===== src/rtl/hd_top.sv =====
// hd_top: pipelined Hamming single-error-correcting decoder.
// Two-cycle latency from cvld to dvld, one word per cycle, no backpressure.
// Ports:
//   clk      - clock, rising edge
//   rst      - asynchronous active-high reset
//   cin      - received codeword, cin[i-1] is Hamming position i
//   cvld     - cin valid this cycle
//   cnt_clr  - synchronous clear of cor_cnt (wins over an increment)
//   dout     - corrected data, holds while dvld=0
//   dvld     - one-cycle pulse per accepted word
//   err_cor  - single error corrected (qualified by dvld)
//   err_unc  - syndrome points past the codeword (qualified by dvld)
//   syndrome - syndrome of the word shown with dvld, holds while dvld=0
//   cor_cnt  - saturating count of corrected words
module hd_top #(
   parameter int unsigned k  = 11,
   parameter int unsigned m  = 4,
   parameter int unsigned CW = 16
) (
   input  logic            clk,
   input  logic            rst,
   input  logic [k+m-1:0]  cin,
   input  logic            cvld,
   input  logic            cnt_clr,
   output logic [k-1:0]    dout,
   output logic            dvld,
   output logic            err_cor,
   output logic            err_unc,
   output logic [m-1:0]    syndrome,
   output logic [CW-1:0]   cor_cnt
);

   localparam int unsigned N  = k + m;
   localparam int unsigned NW = (N > 1) ? $clog2(N) : 1;
   localparam int unsigned KW = (k > 1) ? $clog2(k) : 1;
   localparam int unsigned MW = (m > 1) ? $clog2(m) : 1;

   // stage 1 registers
   logic [N-1:0]  cw_q;
   logic          vld_q;

   // stage 2 registers
   logic [k-1:0]  dout_q,  dout_d;
   logic          dvld_q,  dvld_d;
   logic          cor_q,   cor_d;
   logic          unc_q,   unc_d;
   logic [m-1:0]  syn_q,   syn_d;
   logic [CW-1:0] cnt_q,   cnt_d;

   // combinational decode of the stage-1 word
   logic [m-1:0]  syn_c;
   logic          hit_c;
   logic          unc_c;
   logic [N-1:0]  fix_c;
   logic [k-1:0]  data_c;
   int unsigned   didx;

   // Syndrome bit j is the parity over every position whose index has bit j set.
   always_comb begin
      syn_c = '0;
      for (int unsigned i = 1; i <= N; i++) begin
         for (int unsigned j = 0; j < m; j++) begin
            if (((i >> j) & 32'd1) != 32'd0) begin
               syn_c[MW'(j)] = syn_c[MW'(j)] ^ cw_q[NW'(i - 1)];
            end
         end
      end
   end

   // A syndrome above n names a position that does not exist in this code.
   always_comb begin
      hit_c = (syn_c != '0) && (32'(syn_c) <= N);
      unc_c = (32'(syn_c) > N);
   end

   // Flip the addressed position, then gather data from non-power-of-two slots.
   always_comb begin
      fix_c  = cw_q;
      data_c = '0;
      didx   = 0;
      for (int unsigned i = 1; i <= N; i++) begin
         if (hit_c && (32'(syn_c) == i)) begin
            fix_c[NW'(i - 1)] = ~cw_q[NW'(i - 1)];
         end
      end
      for (int unsigned i = 1; i <= N; i++) begin
         if ((i & (i - 1)) != 32'd0) begin
            data_c[KW'(didx)] = fix_c[NW'(i - 1)];
            didx              = didx + 1;
         end
      end
   end

   // Stage-2 next state; flags are qualified by valid, data/syndrome hold.
   always_comb begin
      dvld_d = vld_q;
      dout_d = dout_q;
      syn_d  = syn_q;
      cor_d  = vld_q & hit_c;
      unc_d  = vld_q & unc_c;
      cnt_d  = cnt_q;
      if (vld_q) begin
         dout_d = data_c;
         syn_d  = syn_c;
      end
      if (cnt_clr) begin
         cnt_d = '0;
      end else if (cor_d && (cnt_q != {CW{1'b1}})) begin
         cnt_d = cnt_q + CW'(1);
      end
   end

   // Pipeline registers; reset drops every word in flight.
   always_ff @(posedge clk or posedge rst) begin
      if (rst) begin
         cw_q   <= '0;
         vld_q  <= 1'b0;
         dout_q <= '0;
         dvld_q <= 1'b0;
         cor_q  <= 1'b0;
         unc_q  <= 1'b0;
         syn_q  <= '0;
         cnt_q  <= '0;
      end else begin
         cw_q   <= cin;
         vld_q  <= cvld;
         dout_q <= dout_d;
         dvld_q <= dvld_d;
         cor_q  <= cor_d;
         unc_q  <= unc_d;
         syn_q  <= syn_d;
         cnt_q  <= cnt_d;
      end
   end

   assign dout     = dout_q;
   assign dvld     = dvld_q;
   assign err_cor  = cor_q;
   assign err_unc  = unc_q;
   assign syndrome = syn_q;
   assign cor_cnt  = cnt_q;

endmodule

===== config.mk =====
export PLATFORM = ihp-sg13g2
export DESIGN_NAME = hd_top
export DESIGN_NICKNAME = d
export VERILOG_FILES = /design/src/rtl/hd_top.sv
export SDC_FILE = /design/constraint.sdc
export NUM_CORES = 1
export LEC_CHECK = 0
export BUFFER_PORTS_ARGS = -buffer_cell sg13g2_buf_2
export CORE_MARGIN = 24
export CORE_UTILIZATION = 40
export DETAILED_ROUTE_END_ITERATION = 10
export GPL_TIMING_DRIVEN = 0
export PLACE_DENSITY = 0.74
export SYNTH_ARGS = -nofsm -noshare
export SYNTH_HDL_FRONTEND = slang
export SYNTH_SLANG_ARGS = --single-unit

===== constraint.sdc =====
create_clock -name clk -period 2 [get_ports clk]
set_input_delay 0.1 -clock clk [delete_from_list [all_inputs] [get_ports clk]]
set_output_delay 0.1 -clock clk [all_outputs]
set_load 0.005 [all_outputs]

==> impl_metrics.json, run 1 <==
{
  "yosys_warnings": 1,
  "skew_ps": 7.20,
  "yosysMostFrequentCell": "dfrbpq_1",
  "dieHeight_um": 153,
  "yosysTopAreaCellShare_pct": 54.9,
  "cp_num_buf_inv": 2,
  "fmax_ghz": 0.546,
  "start_util_pct": 41.2,
  "grt-ovfl-total": 0,
  "synth_common_cells": "dfrbpq_1, xnor2_1, nor2_1",
  "tns_ps": 0,
  "diodes": 0,
  "path_common_cell": "xor2_1",
  "io_buffer_count": 50,
  "die_area_sq_um": 23300,
  "synth_mux_area_share_pct": 4.56,
  "hold_violations": 0,
  "numCtsBuffers": 9,
  "clk_pin_slew_ps": 50,
  "syn_nets": 246,
  "root_buffer": "buf_4",
  "netlist_instances": 227,
  "crit_path_cell_trace": "xor2_1, xor2_1, xnor2_1, nor4_2, buf_8, buf_1, nor3_2, mux2_1",
  "slew_headroom_pct": 87.5,
  "post_drt_wl_per_cell_um": 25.6,
  "maxCapViolCount": 0,
  "critPathMaxStageDelay_ps": 260,
  "synth_xor_area_share_pct": 12.9,
  "crit_fanout": 8,
  "cts_max_path_buffers": 2,
  "hold_path.class": "in2reg",
  "num_tap_cells": 0,
  "final-setup-viol-count": 0,
  "ys_seq_area_share_pct": 54.9,
  "dr.first_iter.drc_count": 128,
  "cts-htree-levels": 3,
  "antenna_found_initial": 0,
  "fillCellCount": 600,
  "status": "completed",
  "num_vias": 1932,
  "synth_compound_area_share_pct": 5.60,
  "drive_above_1_share_pct": 20.8,
  "worstMarginPinSlew_ps": 314,
  "grt_usage_pct": 4.99,
  "grt_pass1_vias": 2056,
  "synthSimpleGateAreaFrac_pct": 18.9,
  "fp-row-count": 27,
  "path_class": "reg2reg",
  "core_sq_um": 10600,
  "cts_tree": "built",
  "final_util_pct": 50.7,
  "power.density_nw_per_um2": 417,
  "cp.arrival_ps": 1950,
  "dr.pass1.iters": 4,
  "fin_crit_ps": 1830,
  "drc": 0,
  "cp.required_ps": 2120,
  "synth_ff_type": "dfrbpq_1",
  "setup.worst_path.end_class": "flop",
  "cts_resized": 0,
  "postSynthAreaPerCell_sq_um": 19.3,
  "area_growth_pct": 23.2,
  "grt_pass1_wl_um": 13200,
  "startpoint_type": "flop",
  "leakagePower_nw": 359,
  "synth_area_leaders": "dfrbpq_1, xnor2_1, mux2_1, a21oi_1, nor2_1",
  "synth_comb_area_leader": "simple AND/OR/NAND/NOR gates",
  "synth_cell_type_count": 25,
  "place_congestion": 0.493,
  "finalWirelength_um": 8370,
  "fin_crit_sh_pct": 91.6,
  "rsz0062_at_grt": "false",
  "ys_ff_latch": 49,
  "worst_ir_drop_vdd_mv": 3.99,
  "finalMaxSlewViolations": 0,
  "drv_fanout": 0,
  "crit_family": "XOR/XNOR gates",
  "worstSkewPairLatency_ps": 230,
  "die_w_um": 153,
  "clkSinkCount": 49,
  "nNetsFinal": 341,
  "io_pins": 53,
  "synth_area_leader_cell": "dfrbpq_1",
  "vias_per_cell": 5.91,
  "cpMaxStageDelayCell": "nor4_2",
  "dp_hpwl_um": 6510,
  "grt_max_degree": 9,
  "ant_nets": 0,
  "syn_area_sq_um": 4380
}
==> power by group <==
part	switching (mW)	internal, mW
Combinational	0.218	0.181
Sequential	0.0374	1.42
Clock	0.212	0.176
Total	0.468	1.78
==> per-stage QoR <==
step | power [mW] | instances | setup slack, ps | hold WS, ps | instance area, sq um
after floorplan | 1.71 | 227 | 548 | 132 | 4380
after global placement | 1.84 | 277 | 292 | 191 | 4830
after detailed placement | 1.86 | 294 | 54.4 | 191 | 4950
after CTS | 2.26 | 326 | 26.2 | 209 | 5380
after global routing | 2.34 | 327 | 6.04 | 213 | 5390
final | 2.25 | 327 | 168 | 206 | 5390
==> worst paths after layout <==
path	start	endpoint	slack, ps	depth (start not counted)
setup / recovery	cw_q[14]	cor_cnt[2]	170	8
hold / removal	cnt_clr	cor_cnt[10]	210	3
setup reg to reg	cw_q[14]	cor_cnt[2]	170	8
hold reg to reg	dvld_d	dvld	260	0
max in group asynchronous	rst	cw_q[10]	1180	6
min in group asynchronous	rst	dout[4]	290	4
==> layer usage <==
layer | global-route usage, % | up-vias | wire length (um) | share of wire, %
Metal4 | 0.116 | 0 | 187 | 2.2
Metal1 | - | 1018 | - | -
Metal5 | 0 | - | 0 | 0
Metal3 | 7.84 | 34 | 3820 | 46
Metal2 | 12.5 | 880 | 4360 | 52
==> sequential cells by signal, indices dropped and copies added (netlist names) <==
signal	count
err_cor	1
dvld	1
dvld_d	1
dout	11
cor_cnt	16
syndrome	4
cw_q	15
==> layout make-up <==
class	instances	area, sq um	area share, %
Buffer	10	90.7	1.68
Tie cell	1	7.26	0.135
Clock buffer	9	131	2.42
Sequential cell	49	2400	44.5
Timing Repair Buffer	84	846	15.7
Inverter	7	38.1	0.707
Clock inverter	7	38.1	0.707
Multi-Input combinational cell	160	1840	34.1
==> worst reg2reg max path: stages, from the launching register on <==
cell and delay (ps):
dfrbpq_1 220, xor2_1 220, xor2_1 210, xnor2_1 210
nor4_2 260, buf_8 130, buf_1 210, nor3_2 100
mux2_1 150
==> layout by cell type (no fill, tap or decap) <==
cell,Yosys,layout
nand3b_1,1,1
or4_1,2,2
nand4_1,5,5
xor2_1,7,7
nor2_1,26,26
a21oi_1,21,21
buf_2,1,51
nand2_1,6,6
and4_1,2,2
buf_1,8,26
o21ai_1,6,6
buf_4,0,9
dlygate4sd3_1,0,16
nor4_1,12,12
nor2b_1,10,10
xnor2_1,32,32
tielo,1,1
buf_8,1,1
or3_1,5,5
inv_1,7,14
mux2_1,11,11
nor4_2,1,1
and3_1,1,1
nor3_2,6,6
nand3_1,4,4
dfrbpq_1,49,49
nor3_1,2,2
==> cells by family after synthesis <==
family                    count (synthesis)
muxes                                    11
and+or+nand+nor                          83
xor gates and xnor gates                 39
DFF                                      49
AOI/OAI and AO/OA                        27
buffers and inverters                    17
other                                     1
==> what timing repair did <==
action	CTS	global route
setup endpoints to repair	0	11
hold endpoints to repair	16	0
hold buffers	16	0
setup buffers	0	1
(Power assumes the default switching activity.)
==> inputs of run 2 (changes only) <==
--- a/config.mk
+++ b/config.mk
@@ -10,7 +10,7 @@
 export CORE_UTILIZATION = 40
 export DETAILED_ROUTE_END_ITERATION = 10
 export GPL_TIMING_DRIVEN = 0
-export PLACE_DENSITY = 0.74
+export PLACE_DENSITY = 0.69
 export SYNTH_ARGS = -nofsm -noshare
 export SYNTH_HDL_FRONTEND = slang
 export SYNTH_SLANG_ARGS = --single-unit
==> constraint.sdc (replaced) <==
create_clock -name clk -period 2 [get_ports clk]
set_input_delay 0.4 -clock clk [delete_from_list [all_inputs] [get_ports clk]]
set_output_delay 0.4 -clock clk [all_outputs]
set_load 0.005 [all_outputs]
==> impl_metrics.json, run 2 (same netlist as run 1, synthesis figures left out) <==
{
  "hold_end": "cw_q[11]",
  "status": "completed",
  "regToRegEndpoint": "cor_cnt[2]",
  "worstSkewPairLatency_ps": 230,
  "worst_ir_drop_vdd_mv": 4.31,
  "rrSetupSlack_ps": 190,
  "cts_max_path_buffers": 2,
  "cts-htree-levels": 3,
  "setup.worst_path.end_class": "flop",
  "holdPathStages": 1,
  "ant_nets": 0,
  "finalWirelength_um": 8240,
  "io_buffer_count": 50,
  "place_congestion": 0.491,
  "final-setup-viol-count": 0,
  "die_area_sq_um": 23300,
  "root_buffer": "buf_4",
  "post_drt_wl_per_cell_um": 26.6,
  "core_sq_um": 10600,
  "leakagePower_nw": 368,
  "fp-row-count": 27,
  "worstHoldStart": "cin[11]",
  "drive_above_1_share_pct": 21.9,
  "worstMarginPinSlew_ps": 338,
  "highest_layer": "Metal4",
  "nNetsFinal": 324,
  "final_cell_mix": "buf_2, dfrbpq_1, xnor2_1",
  "num_vias": 1827,
  "maxCapViolCount": 0,
  "area_growth_pct": 17.0,
  "grt_pass1_vias": 1983,
  "vias_per_cell": 5.89,
  "drv_fanout": 0,
  "largest_reg_flops": 16,
  "slew_headroom_pct": 86.5,
  "p_int_mw": 1.76,
  "pwr-share-seq_pct": 65.3,
  "start_util_pct": 41.2,
  "tns_ps": 0,
  "dp_hpwl_um": 6520,
  "fin_crit_ps": 1810,
  "cp.arrival_ps": 1920,
  "grt_usage_pct": 5.05,
  "grt_pass1_wl_um": 13200,
  "final_util_pct": 48.2,
  "grt-ovfl-total": 0,
  "startpoint_type": "flop",
  "dr.pass1.iters": 4,
  "dr_wl_metal3_um": 3930,
  "rsz0062_at_grt": "false",
  "path_class": "reg2reg",
  "skew_ps": 5.63,
  "numCtsBuffers": 9,
  "hold_violations": 0,
  "reg2reg_depth": 8,
  "finalMaxSlewViolations": 0,
  "clkSinkCount": 49,
  "power.density_nw_per_um2": 436,
  "dr_wl_metal4_um": 75,
  "fmax_ghz": 0.553,
  "clk_pin_slew_ps": 50,
  "die_w_um": 153,
  "cp.required_ps": 2120,
  "diodes": 0,
  "p_comb_share_pct": 17.1,
  "p_sw_uw": 471,
  "wl_metal2_um": 4240,
  "dr.first_iter.drc_count": 147,
  "io_pins": 53,
  "hold_path.class": "in2reg",
  "grt_max_degree": 9,
  "fin_crit_sh_pct": 90.4,
  "cts_tree": "built",
  "drc": 0,
  "num_tap_cells": 0,
  "final_common_cell": "buf_2",
  "antenna_found_initial": 0,
  "dieHeight_um": 153,
  "r2r-start": "cw_q[14]",
  "clkPwrFrac_pct": 17.6,
  "cts_resized": 0,
  "crit_fanout": 8,
  "switching_share_pct": 21.1
}
==> run 2: metal layers <==
| layer | vias up | GRT usage, % |
|---|---|---|
| Metal5 | - | 0 |
| Metal3 | 17 | 8.38 |
| Metal4 | 0 | 0 |
| Metal1 | 977 | - |
| Metal2 | 833 | 12.2 |
==> run 2: power by group through the flow <==
stage | Clock, mW | Sequential [mW] | Combinational, mW
floorplan | 0 | 1.47 | 0.235
global placement | 0 | 1.47 | 0.368
detailed placement | 0 | 1.47 | 0.383
CTS | 0.406 | 1.46 | 0.384
global route | 0.449 | 1.47 | 0.428
finish | 0.393 | 1.46 | 0.382
==> run 2: timing repair <==
item | in CTS | in global routing
hold buffers | 0 | 0
setup buffers | 0 | 1
setup endpoints to repair | 0 | 9
==> run 2: stage by stage <==
step           cells  setup slack, ps  cell area, sq um  total power [mW]  hold WS (ps)
6_report         310              192              5120              2.23           249
5_1_grt          310             46.2              5120              2.34           218
4_1_cts          309             76.0              5110              2.25           238
3_3_place_gp     277              149              4830              1.84           250
2_1_floorplan    227              535              4380              1.71           210
3_5_place_dp     293              102              4950              1.86           250
==> run 2: cell type report <==
cell class / count / area [sq um]
Buffer: 10 / 90.7
Clock buffer: 9 / 131
Clock inverter: 7 / 38.1
Fill cell: 630 / 5510
Inverter: 7 / 38.1
Multi-Input combinational cell: 160 / 1840
Sequential cell: 49 / 2400
Tie cell: 1 / 7.26
Timing Repair Buffer: 67 / 577
==> run 2: worst max-delay path by stage <==
stage,start,end,slack [ps],cells past startpoint
6_report,cw_q[14],cor_cnt[2],190,8
3_3_place_gp,rst,dout[6],150,2
4_1_cts,cw_q[14],cor_cnt[5],80,8
5_1_grt,cw_q[14],cor_cnt[5],50,8
3_5_place_dp,cw_q[14],cor_cnt[2],100,8
2_1_floorplan,rst,cor_cnt[0],540,1
==> run 2: worst max-delay path: stages, from the launching register on <==
cell	delay, ps
dfrbpq_1	210
xor2_1	220
xor2_1	210
xnor2_1	210
nor4_2	250
buf_8	130
buf_1	210
nor3_2	100
mux2_1	140
==> inputs of run 3 (changes only) <==
--- a/config.mk
+++ b/config.mk
@@ -9,7 +9,7 @@
 export CORE_MARGIN = 24
 export CORE_UTILIZATION = 40
 export DETAILED_ROUTE_END_ITERATION = 10
-export GPL_TIMING_DRIVEN = 0
+export MAX_ROUTING_LAYER = Metal4
 export PLACE_DENSITY = 0.69
 export SYNTH_ARGS = -nofsm -noshare
 export SYNTH_HDL_FRONTEND = slang
==> constraint.sdc (replaced) <==
create_clock -name clk -period 1.9 [get_ports clk]
set_input_delay 0.38 -clock clk [delete_from_list [all_inputs] [get_ports clk]]
set_output_delay 0.38 -clock clk [all_outputs]
set_load 0.005 [all_outputs]
==> impl_metrics.json, run 3 (same netlist as run 1, synthesis figures left out) <==
{
  "status": "completed",
  "final_common_cell": "buf_2",
  "fin_crit_sh_pct": 89.7,
  "dieHeight_um": 153,
  "dpl_cell_area_sq_um": 4940,
  "num_vias": 1757,
  "path_class": "reg2reg",
  "cp.arrival_ps": 1820,
  "place_ws_ps": 209,
  "ant_nets": 0,
  "setup_slack_ps": 195,
  "post_drt_wl_per_cell_um": 25.3,
  "final-setup-viol-count": 0,
  "setup.worst_path.end_class": "flop",
  "cts_max_path_buffers": 2,
  "crit_path_cell_trace": "xor2_1, xor2_1, xnor2_1, nor4_2, buf_8, nor4_1, mux2_1",
  "hold_path.class": "in2reg",
  "clkSinkCount": 49,
  "hold_violations": 0,
  "crit_fanout": 8,
  "tns_ps": 0,
  "post-cts-setup-buffers": 0,
  "cts_resized": 0,
  "ctsHoldBuffers": 0,
  "leakagePower_nw": 366,
  "grt_usage_pct": 6.57,
  "die_area_sq_um": 23300,
  "nNetsFinal": 319,
  "diodes": 0,
  "grt_max_degree": 9,
  "cp_num_buf_inv": 1,
  "finalWirelength_um": 7710,
  "dr_wl_metal3_um": 3490,
  "maxCapViolCount": 0,
  "die_w_um": 153,
  "largest_reg_flops": 16,
  "worstMarginPinSlew_ps": 370,
  "fin_crit_ps": 1700,
  "r2r-start": "cw_q[14]",
  "grt-ovfl-total": 0,
  "finalMaxSlewViolations": 0,
  "fmax_ghz": 0.587,
  "rrSetupSlack_ps": 200,
  "holdPathStages": 1,
  "wl_metal2_um": 4190,
  "core_sq_um": 10600,
  "startpoint_type": "flop",
  "rsz0062_at_grt": "false",
  "io_pins": 53,
  "cp.required_ps": 2020,
  "slew_headroom_pct": 85.2,
  "drive_above_1_share_pct": 23.0,
  "worst_ir_drop_vdd_mv": 3.03,
  "clk_pin_slew_ps": 50,
  "cts-htree-levels": 3,
  "dr.first_iter.drc_count": 78,
  "hold_end": "cw_q[1]",
  "final_area_sq_um": 5100,
  "numCtsBuffers": 9,
  "dr.pass1.iters": 4,
  "dr_wl_metal4_um": 35,
  "worstHoldStart": "cin[1]",
  "start_util_pct": 41.2,
  "grt_pass1_vias": 1859,
  "dp_hpwl_um": 6060,
  "reg2reg_depth": 7,
  "final_util_pct": 48.0,
  "area_growth_pct": 16.6,
  "vias_per_cell": 5.76,
  "critPathMaxStageDelay_ps": 380,
  "root_buffer": "buf_4",
  "skew_ps": 4.69,
  "drc": 0,
  "path_common_cell": "xor2_1",
  "power_mw": 2.34,
  "worstSkewPairLatency_ps": 230,
  "place_congestion": 0.606,
  "final_cell_mix": "buf_2, dfrbpq_1, xnor2_1",
  "regToRegEndpoint": "cor_cnt[3]",
  "power.density_nw_per_um2": 459,
  "fp-row-count": 27,
  "drv_fanout": 0,
  "crit_family": "XOR/XNOR gates",
  "num_tap_cells": 0,
  "grt_pass1_wl_um": 12300,
  "io_buffer_count": 51,
  "cts_tree": "built",
  "antenna_found_initial": 0,
  "cpMaxStageDelayCell": "nor4_2"
}
==> run 3: power breakdown <==
group	total, mW	switching [mW]	internal, mW
registers	1.54	0.0406	1.50
clock network	0.407	0.221	0.185
logic	0.397	0.220	0.177
==> run 3: how the worst max path moves through the flow <==
| stage | end | slack, ps | depth (start not counted) | startpoint |
|---|---|---|---|---|
| floorplan | cor_cnt[0] | 450 | 7 | cw_q[14] |
| global placement | cor_cnt[3] | 290 | 7 | cw_q[14] |
| CTS | cor_cnt[6] | 190 | 7 | cw_q[14] |
| global route | cor_cnt[3] | 40 | 7 | cw_q[14] |
| finish | cor_cnt[3] | 200 | 7 | cw_q[14] |
| detailed placement | cor_cnt[6] | 210 | 7 | cw_q[14] |
==> run 3: area by class of cell <==
cell class,instances,area [sq um]
Multi-Input combinational cell,160,1840
Clock inverter,7,38.1
Fill cell,642,5530
Timing Repair Buffer,72,650
Sequential cell,49,2400
Inverter,7,38.1
Clock buffer,9,131
Tie cell,1,7.26
==> run 3: metrics by stage <==
step                      std cells  hold WS [ps]
after global placement          289           286
final                           305           230
after floorplan                 227           210
after global routing            305           195
after CTS                       305           220
after detailed placement        289           288
==> run 3: layer usage <==
layer | up-vias | GRT usage, % | share of wire (%)
Metal2 | 780 | 12.0 | 54
Metal4 | 0 | 0 | 0.45
Metal3 | 10 | 7.42 | 45
Metal5 | - | - | 0
Metal1 | 967 | - | -
==> run 3: worst register-to-register path, delay by kind of cell, from the launching register on <==
family / cells / stage delay (ps)
XOR/XNOR: 3 / 620
buffers and inverters: 1 / 180
multiplexers: 1 / 140
AND/OR/NAND/NOR: 2 / 440
flip-flops: 1 / 220
